## config.mk

```make
export PLATFORM = ihp-sg13g2
export DESIGN_NAME = flash_cache_arbiter
export DESIGN_NICKNAME = d
export VERILOG_FILES = /design/src/rtl/flash_cache_arbiter.sv
export SDC_FILE = /design/constraint.sdc
export NUM_CORES = 1
export LEC_CHECK = 0
export BUFFER_PORTS_ARGS = -buffer_cell sg13g2_buf_4
export CORE_UTILIZATION = 35
export DETAILED_ROUTE_END_ITERATION = 10
export PLACE_DENSITY_LB_ADDON = 0.2
export SLEW_MARGIN = 10
export SYNTH_ARGS = -nofsm -noshare
export SYNTH_HDL_FRONTEND = slang
export SYNTH_SLANG_ARGS = --single-unit
```

## constraint.sdc

```tcl
create_clock -name wb_clk_i -period 2 [get_ports wb_clk_i]
set_input_delay 0.3 -clock wb_clk_i [delete_from_list [all_inputs] [get_ports wb_clk_i]]
set_output_delay 0.3 -clock wb_clk_i [all_outputs]
set_load 0.02 [all_outputs]
```

## src/rtl/flash_cache_arbiter.sv

```systemverilog
// Two-requester arbiter for the flash cache read port.
// A grant is held until the owner's read completes or is abandoned. One
// RELEASE cycle then forces the cache inputs low before re-arbitration.
module flash_cache_arbiter #(
  parameter bit          ROUND_ROBIN = 1'b1,
  parameter logic [31:0] IDLE_DATA   = 32'hFFFFFFFF
) (
  input  logic        wb_clk_i,
  input  logic        wb_rst_i,
  // port 0 (typically the Wishbone flash interface)
  input  logic        r0_readEnable,
  input  logic [23:0] r0_address,
  input  logic [3:0]  r0_byteSelect,
  output logic [31:0] r0_dataRead,
  output logic        r0_busy,
  // port 1 (typically core instruction fetch)
  input  logic        r1_readEnable,
  input  logic [23:0] r1_address,
  input  logic [3:0]  r1_byteSelect,
  output logic [31:0] r1_dataRead,
  output logic        r1_busy,
  // shared cache read port
  output logic        flashCache_readEnable,
  output logic [23:0] flashCache_address,
  output logic [3:0]  flashCache_byteSelect,
  input  logic [31:0] flashCache_dataRead,
  input  logic        flashCache_busy,
  // status
  output logic [1:0]  owner
);

  localparam int unsigned ADDR_W  = 24;
  localparam int unsigned SEL_W   = 4;
  localparam int unsigned OWNER_W = 2;

  typedef enum logic [1:0] {
    IDLE    = 2'd0,
    OWN0    = 2'd1,
    OWN1    = 2'd2,
    RELEASE = 2'd3
  } state_t;

  state_t               state_q, state_d;
  logic                 last_owner_q, last_owner_d;
  logic [OWNER_W-1:0]   owner_d;

  // State, last-owner and owner-status registers
  always_ff @(posedge wb_clk_i) begin
    if (wb_rst_i) begin
      state_q      <= IDLE;
      last_owner_q <= 1'b1;
      owner        <= OWNER_W'(0);
    end else begin
      state_q      <= state_d;
      last_owner_q <= last_owner_d;
      owner        <= owner_d;
    end
  end

  // Next-state: arbitration in IDLE, release on completion or abandonment
  always_comb begin
    state_d      = state_q;
    last_owner_d = last_owner_q;
    unique case (state_q)
      IDLE: begin
        if (r0_readEnable && r1_readEnable) begin
          // Tie: round-robin hands the grant to whoever did not own last
          if (ROUND_ROBIN && !last_owner_q) begin
            state_d      = OWN1;
            last_owner_d = 1'b1;
          end else begin
            state_d      = OWN0;
            last_owner_d = 1'b0;
          end
        end else if (r0_readEnable) begin
          state_d      = OWN0;
          last_owner_d = 1'b0;
        end else if (r1_readEnable) begin
          state_d      = OWN1;
          last_owner_d = 1'b1;
        end
      end
      OWN0: begin
        if (!r0_readEnable || !flashCache_busy) state_d = RELEASE;
      end
      OWN1: begin
        if (!r1_readEnable || !flashCache_busy) state_d = RELEASE;
      end
      RELEASE: state_d = IDLE;
      default: state_d = IDLE;
    endcase
  end

  // Owner status follows the state being entered so it is registered
  always_comb begin
    owner_d = OWNER_W'(0);
    if (state_d == OWN0) owner_d = 2'b01;
    if (state_d == OWN1) owner_d = 2'b10;
  end

  // Data path: pass-through for the owner, idle levels for everyone else
  always_comb begin
    flashCache_readEnable = 1'b0;
    flashCache_address    = ADDR_W'(0);
    flashCache_byteSelect = SEL_W'(0);
    r0_busy               = 1'b1;
    r1_busy               = 1'b1;
    r0_dataRead           = IDLE_DATA;
    r1_dataRead           = IDLE_DATA;
    unique case (state_q)
      OWN0: begin
        flashCache_readEnable = r0_readEnable;
        flashCache_address    = r0_address;
        flashCache_byteSelect = r0_byteSelect;
        r0_busy               = flashCache_busy;
        r0_dataRead           = flashCache_dataRead;
      end
      OWN1: begin
        flashCache_readEnable = r1_readEnable;
        flashCache_address    = r1_address;
        flashCache_byteSelect = r1_byteSelect;
        r1_busy               = flashCache_busy;
        r1_dataRead           = flashCache_dataRead;
      end
      default: ;
    endcase
  end

endmodule

```

## ihp-sg13g2_excerpts/config.mk

```make
# From ihp-sg13g2/config.mk (excerpt)
# A value set with ?= is a default, which the design's own settings replace.
export DONT_USE_CELLS += \
sg13g2_lgcp_1 \
sg13g2_sighold \
sg13g2_slgcp_1 \
sg13g2_dfrbp_2
export IO_PLACER_V ?= Metal2
export IO_PLACER_H ?= Metal3
export CORE_MARGIN ?= 17.5
export PLACE_DENSITY ?= 0.65
export MIN_ROUTING_LAYER    ?= Metal2
export MAX_ROUTING_LAYER    ?= Metal5
```

## ihp-sg13g2_excerpts/tech.lef

```lef
# From ihp-sg13g2/lef/sg13g2_tech.lef (excerpt)
LAYER Metal1
  TYPE ROUTING ;
  DIRECTION HORIZONTAL ;
  PITCH 0.42 ;
  WIDTH 0.16 ;
END Metal1
LAYER Metal2
  TYPE ROUTING ;
  DIRECTION VERTICAL ;
  PITCH 0.48 ;
  WIDTH 0.20 ;
END Metal2
LAYER Metal3
  TYPE ROUTING ;
  DIRECTION HORIZONTAL ;
  PITCH 0.42 ;
  WIDTH 0.20 ;
END Metal3
LAYER Metal4
  TYPE ROUTING ;
  DIRECTION VERTICAL ;
  PITCH 0.48 ;
  WIDTH 0.20 ;
END Metal4
LAYER Metal5
  TYPE ROUTING ;
  DIRECTION HORIZONTAL ;
  PITCH 0.42 ;
  WIDTH 0.20 ;
END Metal5
# From ihp-sg13g2/lef/sg13g2_stdcell.lef (excerpt)
SITE CoreSite
  CLASS CORE ;
  SIZE 0.48 BY 3.78 ;
END CoreSite
```

## ihp-sg13g2_excerpts/setRC.tcl

```tcl
# From ihp-sg13g2/setRC.tcl (excerpt)
# kohm/um and pF/um, for estimates until the routed wires are extracted.
set_layer_rc -layer Metal2 -resistance 2.53519E-03 -capacitance 1.69121E-04
set_layer_rc -layer Metal3 -resistance 1.54329E-03 -capacitance 1.82832E-04
set_layer_rc -layer Metal4 -resistance 6.31424E-04 -capacitance 1.66454E-04
set_layer_rc -layer Metal5 -resistance 6.84051E-04 -capacitance 8.57431E-05
set_wire_rc -signal -resistance 2.07259E-03 -capacitance 1.73072E-04
set_wire_rc -clock -resistance 2.48603E-03 -capacitance 1.44812E-04
```

## ihp-sg13g2_excerpts/cells.lib

```liberty
/* Parts of the Liberty data used for synthesis and timing (excerpt, values as in the source). It
   holds, for a selection of cell families, the type with the most instances after synthesis (run
   1). Some cells of the worst setup path after layout (run 1) are included. Some of that path's
   arcs have their delay table, with only the index points near the path's slews and loads. Where
   several tables fit an arc's edges, the slowest sets its delay; tables that set no delay on this
   path are left out. The other tables are samples, cut to their first index points. Everything else
   is left out. */
/* ihp-sg13g2/lib/sg13g2_stdcell_typ_1p20V_25C.lib */
library (sg13g2_stdcell_typ_1p20V_25C) {
  delay_model : table_lookup;
  capacitive_load_unit (1,pf);
  leakage_power_unit : "1pW";
  time_unit : "1ns";
  voltage_unit : "1V";
  nom_temperature : 25;
  nom_voltage : 1.2;
  operating_conditions (sg13g2_stdcell_typ_1p20V_25C) {
    process : 1;
    temperature : 25;
    voltage : 1.2;
  }
  power_lut_template (POWER_7x7ds1) {
    variable_1 : input_transition_time;
    variable_2 : total_output_net_capacitance;
  }
  lu_table_template (TIMING_DELAY_7x7ds1) {
    variable_1 : input_net_transition;
    variable_2 : total_output_net_capacitance;
  }
  cell (sg13g2_a22oi_1) {
    area : 10.8486;
    cell_leakage_power : 138.865;
    pin (Y) {
      direction : "output";
      function : "!((A1*A2)+(B1*B2))";
      timing () {
        related_pin : "A2";
        timing_sense : negative_unate;
        timing_type : combinational;
        when : "(A1 * B1)";
        cell_fall (TIMING_DELAY_7x7ds1) {
          index_1 ("0.0966, 0.174");
          index_2 ("0.001, 0.0234");
          values ( \
            "0.0785711, 0.180684", \
            "0.0991092, 0.213344" \
          );
        }
      }
      internal_power () {
        related_pin : "B2";
        rise_power (POWER_7x7ds1) {
          index_1 ("0.0186, 0.0966");
          index_2 ("0.001, 0.0234");
          values ( \
            "0.00281697, 0.00308297", \
            "0.0025287, 0.00283682" \
          );
        }
      }
    }
    pin (A1) {
      direction : "input";
      capacitance : 0.00310361;
    }
    pin (A2) {
      direction : "input";
      capacitance : 0.00309569;
    }
    pin (B1) {
      direction : "input";
      capacitance : 0.00303787;
    }
    pin (B2) {
      direction : "input";
      capacitance : 0.00301539;
    }
  }
  cell (sg13g2_buf_1) {
    area : 7.2576;
    pin (X) {
      direction : "output";
      function : "A";
      timing () {
        related_pin : "A";
        timing_sense : positive_unate;
        timing_type : combinational;
        cell_rise (TIMING_DELAY_7x7ds1) {
          index_1 ("0.0966, 0.174");
          index_2 ("0.0234, 0.039, 0.0648");
          values ( \
            "0.149228, 0.192875, 0.26469", \
            "0.170779, 0.214343, 0.286279" \
          );
        }
      }
    }
    pin (A) {
      direction : "input";
      capacitance : 0.00226339;
    }
  }
  cell (sg13g2_buf_4) {
    area : 14.5152;
    pin (X) {
      direction : "output";
      function : "A";
      timing () {
        related_pin : "A";
        timing_sense : positive_unate;
        timing_type : combinational;
        cell_rise (TIMING_DELAY_7x7ds1) {
          index_1 ("0.0186, 0.0966");
          index_2 ("0.001, 0.0936, 0.156");
          values ( \
            "0.0708627, 0.146472, 0.190494", \
            "0.112562, 0.189354, 0.233147" \
          );
        }
      }
    }
    pin (A) {
      direction : "input";
      capacitance : 0.00370215;
    }
  }
  cell (sg13g2_buf_8) {
    area : 23.5872;
    cell_leakage_power : 692.69;
    pin (X) {
      direction : "output";
      function : "A";
    }
    pin (A) {
      direction : "input";
      capacitance : 0.00856578;
    }
  }
  cell (sg13g2_dfrbpq_1) {
    area : 48.9888;
    pin (Q) {
      direction : "output";
      function : "IQ";
      timing () {
        related_pin : "CLK";
        timing_sense : non_unate;
        timing_type : rising_edge;
        cell_rise (TIMING_DELAY_7x7ds1) {
          index_1 ("0.0186, 0.0966, 0.174");
          index_2 ("0.001, 0.0234, 0.039, 0.0648");
          values ( \
            "0.156312, 0.221556, 0.264872, 0.336742", \
            "0.193883, 0.259702, 0.303134, 0.374646", \
            "0.219552, 0.28525, 0.328671, 0.400172" \
          );
        }
      }
    }
    pin (CLK) {
      direction : "input";
      capacitance : 0.00276968;
    }
    pin (D) {
      direction : "input";
      capacitance : 0.00141962;
    }
    pin (RESET_B) {
      direction : "input";
      capacitance : 0.00508666;
    }
    ff (IQ,IQN) {
      clear : "RESET_B'";
      clocked_on : "CLK";
      next_state : "D";
    }
  }
  cell (sg13g2_inv_1) {
    area : 5.4432;
    cell_leakage_power : 63.0032;
    pin (Y) {
      direction : "output";
      function : "!(A)";
      timing () {
        related_pin : "A";
        timing_sense : negative_unate;
        timing_type : combinational;
        cell_rise (TIMING_DELAY_7x7ds1) {
          index_1 ("0.0186, 0.0966");
          index_2 ("0.001, 0.0234");
          values ( \
            "0.0205647, 0.0848969", \
            "0.0398334, 0.127379" \
          );
        }
      }
    }
    pin (A) {
      direction : "input";
      capacitance : 0.00286745;
    }
  }
  cell (sg13g2_nand2b_1) {
    area : 9.072;
    cell_leakage_power : 128.618;
    pin (Y) {
      direction : "output";
      function : "!(!A_N*B)";
      internal_power () {
        related_pin : "B";
        rise_power (POWER_7x7ds1) {
          index_1 ("0.0186, 0.0966, 0.174");
          index_2 ("0.001, 0.0234");
          values ( \
            "0.00203708, 0.00218975", \
            "0.00189283, 0.00205823", \
            "0.00202284, 0.00199807" \
          );
        }
      }
    }
    pin (A_N) {
      direction : "input";
      capacitance : 0.00224218;
    }
    pin (B) {
      direction : "input";
      capacitance : 0.00302537;
    }
  }
  cell (sg13g2_nor2b_2) {
    area : 12.7008;
    pin (Y) {
      direction : "output";
      function : "!(A+!B_N)";
      timing () {
        related_pin : "B_N";
        timing_sense : positive_unate;
        timing_type : combinational;
        cell_rise (TIMING_DELAY_7x7ds1) {
          index_1 ("0.0966, 0.174");
          index_2 ("0.001, 0.0468");
          values ( \
            "0.116584, 0.252127", \
            "0.14183, 0.278166" \
          );
        }
      }
    }
    pin (A) {
      direction : "input";
      capacitance : 0.00567165;
    }
    pin (B_N) {
      direction : "input";
      capacitance : 0.00268047;
    }
  }
}
```

Use of the excerpt's cells after synthesis (run 1):

Cells by type
* nand2b_1: count 66, total area 598.8 µm²
* inv_1: count 31, total area 168.7 µm²
* a22oi_1: count 30, total area 325.5 µm²
* buf_8: count 11, total area 259.5 µm²
* dfrbpq_1: count 5, total area 244.9 µm²
* nor2b_2: count 2, total area 25.4 µm²
* other types (13): count 21, total area 304.8 µm²
* total: count 166, total area 1927.6 µm²

Cell delays on the worst setup path of the routed design (run 1):

Extracted parasitics: loads include the wires, and delays are computed at the effective capacitance, not at the whole load.

* path type: register to output
* clock arrival at the launching flip-flop: 0.1571 ns

Arc by arc
* dfrbpq_1: pins CLK -> Q, transitions rise -> rise, wire delay to the input 0.0000 ns, input slew 0.0318 ns, load 0.0358 pF, cell delay 0.2622 ns, output arrival 0.4193 ns
* nor2b_2: pins B_N -> Y, transitions rise -> rise, wire delay to the input 0.0002 ns, input slew 0.1501 ns, load 0.0290 pF, cell delay 0.2170 ns, output arrival 0.6364 ns
* buf_1: pins A -> X, transitions rise -> rise, wire delay to the input 0.0003 ns, input slew 0.1419 ns, load 0.0346 pF, cell delay 0.1930 ns, output arrival 0.8298 ns
* buf_1: pins A -> X, transitions rise -> rise, wire delay to the input 0.0001 ns, input slew 0.1468 ns, load 0.0375 pF, cell delay 0.2021 ns, output arrival 1.0320 ns
* a22oi_1: pins A2 -> Y, transitions rise -> fall, wire delay to the input 0.0005 ns, input slew 0.1584 ns, load 0.0046 pF, cell delay 0.1131 ns, output arrival 1.1455 ns
* inv_1: pins A -> Y, transitions fall -> rise, wire delay to the input 0.0001 ns, input slew 0.0675 ns, load 0.0050 pF, cell delay 0.0466 ns, output arrival 1.1922 ns
* buf_4: pins A -> X, transitions rise -> rise, wire delay to the input 0.0000 ns, input slew 0.0367 ns, load 0.0239 pF, cell delay 0.0992 ns, output arrival 1.2914 ns

* arrival time: 1.2917 ns
* required time: 1.7000 ns
* setup slack: 0.4083 ns

==> impl_metrics.sql, run 1 <==
INSERT INTO impl_metrics (metric_group, metric, value, unit) VALUES
('status', 'run_status', 'finished clean', ''),
('pwr', 'maximum_vdd_drop', '2720', 'uV'),
('synth', 'ys_seq_elements', '5', ''),
('synth', 'post_synth_instance_area', '0.00193', 'mm2'),
('cells_and_area', 'antenna_diode_count', '0', ''),
('clocking', 'clock-root-buffer', 'sg13g2_buf_4', ''),
('synth', 'synth_top_area_share', '31.1', '%'),
('synth', 'post_synth_inst_count', '166', ''),
('synth', 'yosys-top-cells-count', 'sg13g2_nand2b_1, sg13g2_inv_1, sg13g2_a22oi_1', ''),
('grt', 'grt_pass1_vias', '1794', ''),
('timing', 'timing.final.max_slew_violations', '0', ''),
('route', 'via_count', '1720', ''),
('worst_setup_path', 'worst_ep_required', '1.70', 'ns'),
('place', 'finalWeightedCongestion', '0.652', ''),
('timing', 'fin_tns_setup', '0', 'ns'),
('route', 'post_drt_via_cell_ratio', '4.69', ''),
('clocking', 'clock_edge_transition_at_the_registers_on_the_reported_setup_and_hold_paths', '0.03', 'ns'),
('floorplanning', 'floorplan.io_pins', '190', ''),
('route', 'route.final.wire_length', '10100', 'um'),
('cells_and_area', 'syn2layout_area_growth', '133', '%'),
('place', 'place.port_buffers', '189', ''),
('worst_setup_path', 'crit_path_max_fanout', '8', ''),
('floorplanning', 'die_w', '109', 'um'),
('floorplanning', 'die_h', '109', 'um'),
('timing', 'finalHoldWorstSlack', '0.288', 'ns'),
('floorplanning', 'initial_core_util', '36.3', '%'),
('worst_setup_path', 'setup.worst_path.class', 'register to output port', ''),
('worst_setup_path', 'critPathLaunchType', 'register', ''),
('timing', 'fin_worst_skew', '0.00305', 'ns'),
('clocking', 'clock_latency', '0.16', 'ns'),
('timing', 'rsz0062_at_grt', 'false', ''),
('clocking', 'cts_stage_hold_buffer_count', '0', ''),
('clocking', 'htree_levels', '1', ''),
('route', 'antenna_violating_nets_post_route', '0', ''),
('grt', 'grt_use_total', '11.2', '%'),
('grt', 'grt_start_max_net_pins', '9', ''),
('synth', 'seq_area_frac_synth', '12.7', '%'),
('synth', 'syn-mean-instance-area', '11.6', 'um2'),
('floorplanning', 'rows', '19', ''),
('timing', 'finalHoldViolCount', '0', ''),
('pwr', 'finalPower', '0.900', 'mW'),
('timing', 'worst_slew_pin_slew', '0.162', 'ns'),
('job', 'timing.max_cap.violations', '0', ''),
('synth', 'synth_area_leaders', 'sg13g2_nand2b_1, sg13g2_a22oi_1, sg13g2_buf_8', ''),
('synth', 'synth_top_cell_by_area', 'sg13g2_nand2b_1', ''),
('clocking', 'post_cts.repair.setup_buffers', '0', ''),
('grt', 'number_of_antenna_violations_at_the_first_check_in_global_routing', '0', ''),
('floorplanning', 'dieArea', '0.0119', 'mm2'),
('clocking', 'tritoncts', 'done', ''),
('synth', 'synthDistinctLibCells', '19', ''),
('cells_and_area', 'num-nets-final', '461', ''),
('synth', 'synthMostInstantiatedCell', 'sg13g2_nand2b_1', ''),
('pwr', 'power.leakage', '104', 'nW'),
('timing', 'post-route-min-period', '1.59', 'ns'),
('route', 'detailedRoute.firstIterationViolations', '77', ''),
('synth', 'synth_flop_cell', 'sg13g2_dfrbpq_1', ''),
('worst_setup_path', 'critPathCaptureType', 'output port', ''),
('synth', 'ys_warn_count', '1', ''),
('pwr', 'power_density_cells', '201', 'mW/mm2'),
('floorplanning', 'tap_cells', '0', ''),
('floorplanning', 'core_box_area', '0.00531', 'mm2'),
('timing', 'drv_fanout', '0', ''),
('cells_and_area', 'drive_gt1_share', '53.7', '%'),
('clocking', 'clockBufferDepth', '2', ''),
('grt', 'global_route.overflow_total', '0', ''),
('timing', 'max_freq', '628', 'MHz'),
('timing', 'setup_violation_total_in_the_final_timing_report', '0', ''),
('timing', 'timing.max_slew.rel_slack', '93.5', '%'),
('hold_path', 'holdCritPathClass', 'primary input to register', ''),
('route', 'wl_per_cell', '27.5', 'um'),
('timing', 'min_period_over_period', '79.6', '%'),
('clocking', 'cts_inserted_buffers', '3', ''),
('route', 'first_pass_iters', '4', ''),
('place', 'hpwlAfterDp', '9290', 'um'),
('worst_setup_path', 'cp.arrival', '1.29', 'ns'),
('clocking', 'post_cts.resized_instances', '0', ''),
('grt', 'grt_first_pass_wirelength', '14500', 'um'),
('route', 'drcViolationCount', '0', ''),
('clocking', 'clkSinkCount', '5', '');
[metrics by stage]
stage                     instances  cell area, um2  setup WS [ns]  util (%)
final                           367            4490          0.408      84.5
after global routing            367            4490          0.295      84.5
after CTS                       367            4490          0.420      84.5
after detailed placement        363            4440          0.590      83.6
after global placement          363            4440          0.662      83.6
after floorplan                 170            1960          0.987         -
[critical path, cell delays in order, from the launching register on]
cell	delay [ns]
sg13g2_dfrbpq_1	0.26
sg13g2_nor2b_2	0.22
sg13g2_buf_1	0.19
sg13g2_buf_1	0.20
sg13g2_a22oi_1	0.11
sg13g2_inv_1	0.05
sg13g2_buf_4	0.10
[power breakdown]
group          internal, mW  total, mW  switching, mW
logic                 0.343      0.658          0.315
registers             0.150      0.158        0.00848
clock network        0.0560     0.0831         0.0270
[registers in the layout (all words and copies together), names as in the netlist]
signal / count
last_owner_q: 1
owner: 2
state_q: 2
[cell usage in the layout (no fill, tap or decap), types with 3 or more instances in the layout]
master / n
sg13g2_nand2b_1: 66
sg13g2_tiehi: 5
sg13g2_buf_1: 18
sg13g2_nor3_1: 4
sg13g2_inv_1: 32
sg13g2_dfrbpq_1: 5
sg13g2_a21oi_1: 3
sg13g2_a22oi_1: 30
sg13g2_buf_4: 192
[logic make-up (layout without fill, tap and decap cells)]
logic type	after synthesis	count (layout)	synth area share (%)
simple gates	80	80	38.1
buf+inv	45	242	29.3
compound gates	35	35	19.5
flops	5	5	12.7
other cells	1	5	0.377
[area by class of cell]
cell class	count	area (um2)
timing repair buffer	207	2870
multi-input combinational	115	1110
fill	221	824
sequential	5	245
inverter	31	169
clock buffer	3	43.5
tie	5	36.3
clock inverter	1	5.44
[path summary, 6_finish.rpt]
| kind | from | to | slack, ns | cells past startpoint |
|---|---|---|---|---|
| worst min-delay path | wb_rst_i | state_q[0]$_SDFF_PP0_ | 0.29 | 2 |
| worst max register to register | state_q[1]$_SDFF_PP0_ | owner[1]$_SDFF_PP0_ | 1.20 | 4 |
| worst min register to register | last_owner_q$_SDFFE_PP1P_ | last_owner_q$_SDFFE_PP1P_ | 0.43 | 2 |
| worst max-delay path | state_q[1]$_SDFF_PP0_ | flashCache_address[18] | 0.41 | 6 |
[layer usage]
| layer | up-vias | wire length, um | track usage, % |
|---|---|---|---|
| Metal2 | 761 | 5510 | 29.5 |
| Metal3 | 28 | 4390 | 17.1 |
| Metal4 | 0 | 172 | 0 |
| Metal5 | - | 0 | 0 |
| Metal1 | 931 | - | - |
No activity file was read; power rests on OpenSTA's default activity.
==> run 2: changes to the inputs <==
--- a/config.mk
+++ b/config.mk
@@ -6,7 +6,7 @@
 export NUM_CORES = 1
 export LEC_CHECK = 0
 export BUFFER_PORTS_ARGS = -buffer_cell sg13g2_buf_4
-export CORE_UTILIZATION = 35
+export CORE_UTILIZATION = 32
 export DETAILED_ROUTE_END_ITERATION = 10
 export PLACE_DENSITY_LB_ADDON = 0.2
 export SLEW_MARGIN = 10
==> constraint.sdc (replaced) <==
create_clock -name wb_clk_i -period 1.5 [get_ports wb_clk_i]
set_input_delay 0.225 -clock wb_clk_i [delete_from_list [all_inputs] [get_ports wb_clk_i]]
set_output_delay 0.225 -clock wb_clk_i [all_outputs]
set_load 0.02 [all_outputs]
==> impl_metrics.sql, run 2 (synthesis results as in run 1) <==
INSERT INTO impl_metrics (metric_group, metric, value, unit) VALUES
('clocking', 'htree_levels', '1', ''),
('pwr', 'power.internal', '0.744', 'mW'),
('floorplanning', 'rows', '20', ''),
('pwr', 'p_comb_share', '73.2', '%'),
('cells_and_area', 'antenna_diode_count', '0', ''),
('cells_and_area', 'n_fill_cell', '300', ''),
('floorplanning', 'die_h', '113', 'um'),
('pwr', 'power.leakage', '126', 'nW'),
('hold_path', 'holdCritPathClass', 'primary input to register', ''),
('grt', 'number_of_antenna_violations_at_the_first_check_in_global_routing', '0', ''),
('timing', 'min_period_over_period', '93.5', '%'),
('clocking', 'cts_stage_hold_buffer_count', '0', ''),
('route', 'wl_per_cell', '26.9', 'um'),
('clocking', 'clock_latency', '0.16', 'ns'),
('clocking', 'tritoncts', 'done', ''),
('worst_setup_path', 'critPathLaunchType', 'register', ''),
('timing', 'fin_worst_skew', '0.00281', 'ns'),
('job', 'timing.max_cap.violations', '0', ''),
('floorplanning', 'dieArea', '0.0127', 'mm2'),
('grt', 'groute.layer.metal3.usage', '16.5', '%'),
('worst_setup_path', 'worst_ep_required', '1.27', 'ns'),
('route', 'first_pass_iters', '4', ''),
('place', 'place.port_buffers', '189', ''),
('grt', 'grt_most_used_layer', 'Metal2', ''),
('worst_setup_path', 'setup.worst_path.class', 'register to output port', ''),
('worst_setup_path', 'critPathCaptureType', 'output port', ''),
('timing', 'timing.max_slew.rel_slack', '93.8', '%'),
('grt', 'grt_start_max_net_pins', '9', ''),
('timing', 'drv_fanout', '0', ''),
('cells_and_area', 'num-nets-final', '472', ''),
('floorplanning', 'floorplan.io_pins', '190', ''),
('clocking', 'clock_edge_transition_at_the_registers_on_the_reported_setup_and_hold_paths', '0.03', 'ns'),
('route', 'detailedRoute.firstIterationViolations', '47', ''),
('floorplanning', 'tap_cells', '0', ''),
('clocking', 'cts_inserted_buffers', '3', ''),
('cells_and_area', 'syn2layout_area_growth', '137', '%'),
('pwr', 'p_clk_share', '9.5', '%'),
('route', 'drcViolationCount', '0', ''),
('cells_and_area', 'fin_util', '78.2', '%'),
('place', 'placed_cells', '366', ''),
('timing', 'setup_violation_total_in_the_final_timing_report', '0', ''),
('clocking', 'post_cts.resized_instances', '0', ''),
('grt', 'grt_use_total', '10.3', '%'),
('cells_and_area', 'area_taken_by_flip_flops_and_latches', '245', 'um2'),
('place', 'finalWeightedCongestion', '0.626', ''),
('grt', 'global_route.overflow_total', '0', ''),
('floorplanning', 'die_w', '113', 'um'),
('timing', 'worst_slew_pin_slew', '0.156', 'ns'),
('grt', 'grt_pass1_vias', '1807', ''),
('pwr', 'power.switching_fraction', '39.0', '%'),
('cells_and_area', 'layout_common_cells', 'sg13g2_buf_4, sg13g2_nand2b_1, sg13g2_inv_1', ''),
('pwr', 'pwr-share-seq', '17.3', '%'),
('route', 'route.final.wire_length', '10200', 'um'),
('cells_and_area', 'drive_gt1_share', '52.4', '%'),
('pwr', 'finalPower', '1.22', 'mW'),
('clocking', 'post_cts.repair.setup_buffers', '0', ''),
('route', 'via_count', '1750', ''),
('clocking', 'clkSinkCount', '5', ''),
('timing', 'post-route-min-period', '1.40', 'ns'),
('status', 'run_status', 'finished clean', ''),
('route', 'antenna_violating_nets_post_route', '0', ''),
('clocking', 'clockBufferDepth', '2', ''),
('cells_and_area', 'final_cell_area', '0.00457', 'mm2'),
('cells_and_area', 'post_layout_nonfiller_instances', '378', ''),
('grt', 'gr-usage-metal2', '25.7', '%'),
('worst_setup_path', 'crit_path_max_fanout', '7', ''),
('cells_and_area', 'most_common_cell_after_layout_fill_and_taps_aside', 'sg13g2_buf_4', ''),
('grt', 'grt.metal4_usage', '0', '%'),
('timing', 'finalHoldViolCount', '0', ''),
('place', 'placedInstanceArea', '0.00446', 'mm2'),
('floorplanning', 'core_box_area', '0.00584', 'mm2'),
('pwr', 'maximum_vdd_drop', '3780', 'uV'),
('timing', 'timing.final.max_slew_violations', '0', ''),
('worst_setup_path', 'cp.arrival', '1.18', 'ns'),
('pwr', 'power_density_cells', '267', 'mW/mm2'),
('cells_and_area', 'multi_input_comb_area', '0.00111', 'mm2'),
('cells_and_area', 'largestRegisters', 'owner (2), state_q (2), last_owner_q (1)', ''),
('place', 'hpwlAfterDp', '9250', 'um'),
('clocking', 'clock-root-buffer', 'sg13g2_buf_4', ''),
('pwr', 'total_switching_power', '0.475', 'mW'),
('timing', 'max_freq', '713', 'MHz'),
('route', 'post_drt_via_cell_ratio', '4.63', ''),
('grt', 'grt_first_pass_wirelength', '13900', 'um'),
('floorplanning', 'initial_core_util', '33.0', '%');
## run 2: layer usage
| layer | wire (um) | up-vias |
|---|---|---|
| Metal4 | 106 | 0 |
| Metal5 | 0 | - |
| Metal2 | 5430 | 773 |
| Metal1 | - | 950 |
| Metal3 | 4630 | 27 |
## run 2: power by group through the flow
| stage | clock network [mW] | registers (mW) | logic (mW) |
|---|---|---|---|
| finish | 0.115 | 0.211 | 0.892 |
| global route | 0.126 | 0.212 | 0.947 |
| CTS | 0.117 | 0.211 | 0.882 |
| detailed placement | 0 | 0.212 | 0.879 |
| global placement | 0 | 0.211 | 0.868 |
| floorplan | 0 | 0.214 | 0.485 |
## run 2: area by class of cell
class,instances,share of cell area (%)
inverter,31,3.69
tie,5,0.795
clock buffer,3,0.954
clock inverter,1,0.119
multi-input combinational,115,24.4
sequential,5,5.36
timing repair buffer,218,64.7
## run 2: worst max-delay path: stages, from the launching register on
cell and delay [ns]:
sg13g2_dfrbpq_1 0.25, sg13g2_nor2b_2 0.20, sg13g2_buf_1 0.18, sg13g2_buf_1 0.16
sg13g2_a22oi_1 0.08, sg13g2_inv_1 0.04, sg13g2_buf_4 0.10
## run 2: metrics by stage
step,hold WS [ns],TNS [ns],setup slack [ns]
6_report,0.199,0,0.0970
5_1_grt,0.201,-0.0121,-0.00636
4_1_cts,0.198,0,0.0598
3_5_place_dp,0.370,0,0.243
3_3_place_gp,0.367,0,0.277
2_1_floorplan,0.281,0,0.562
## run 2: worst paths after layout
check | start | end | slack [ns] | cells past startpoint
min | wb_rst_i | state_q[0]$_SDFF_PP0_ | 0.20 | 2
min reg2reg | last_owner_q$_SDFFE_PP1P_ | last_owner_q$_SDFFE_PP1P_ | 0.43 | 2
max | state_q[0]$_SDFF_PP0_ | flashCache_address[5] | 0.1 | 6
max reg2reg | state_q[1]$_SDFF_PP0_ | owner[1]$_SDFF_PP0_ | 0.70 | 4
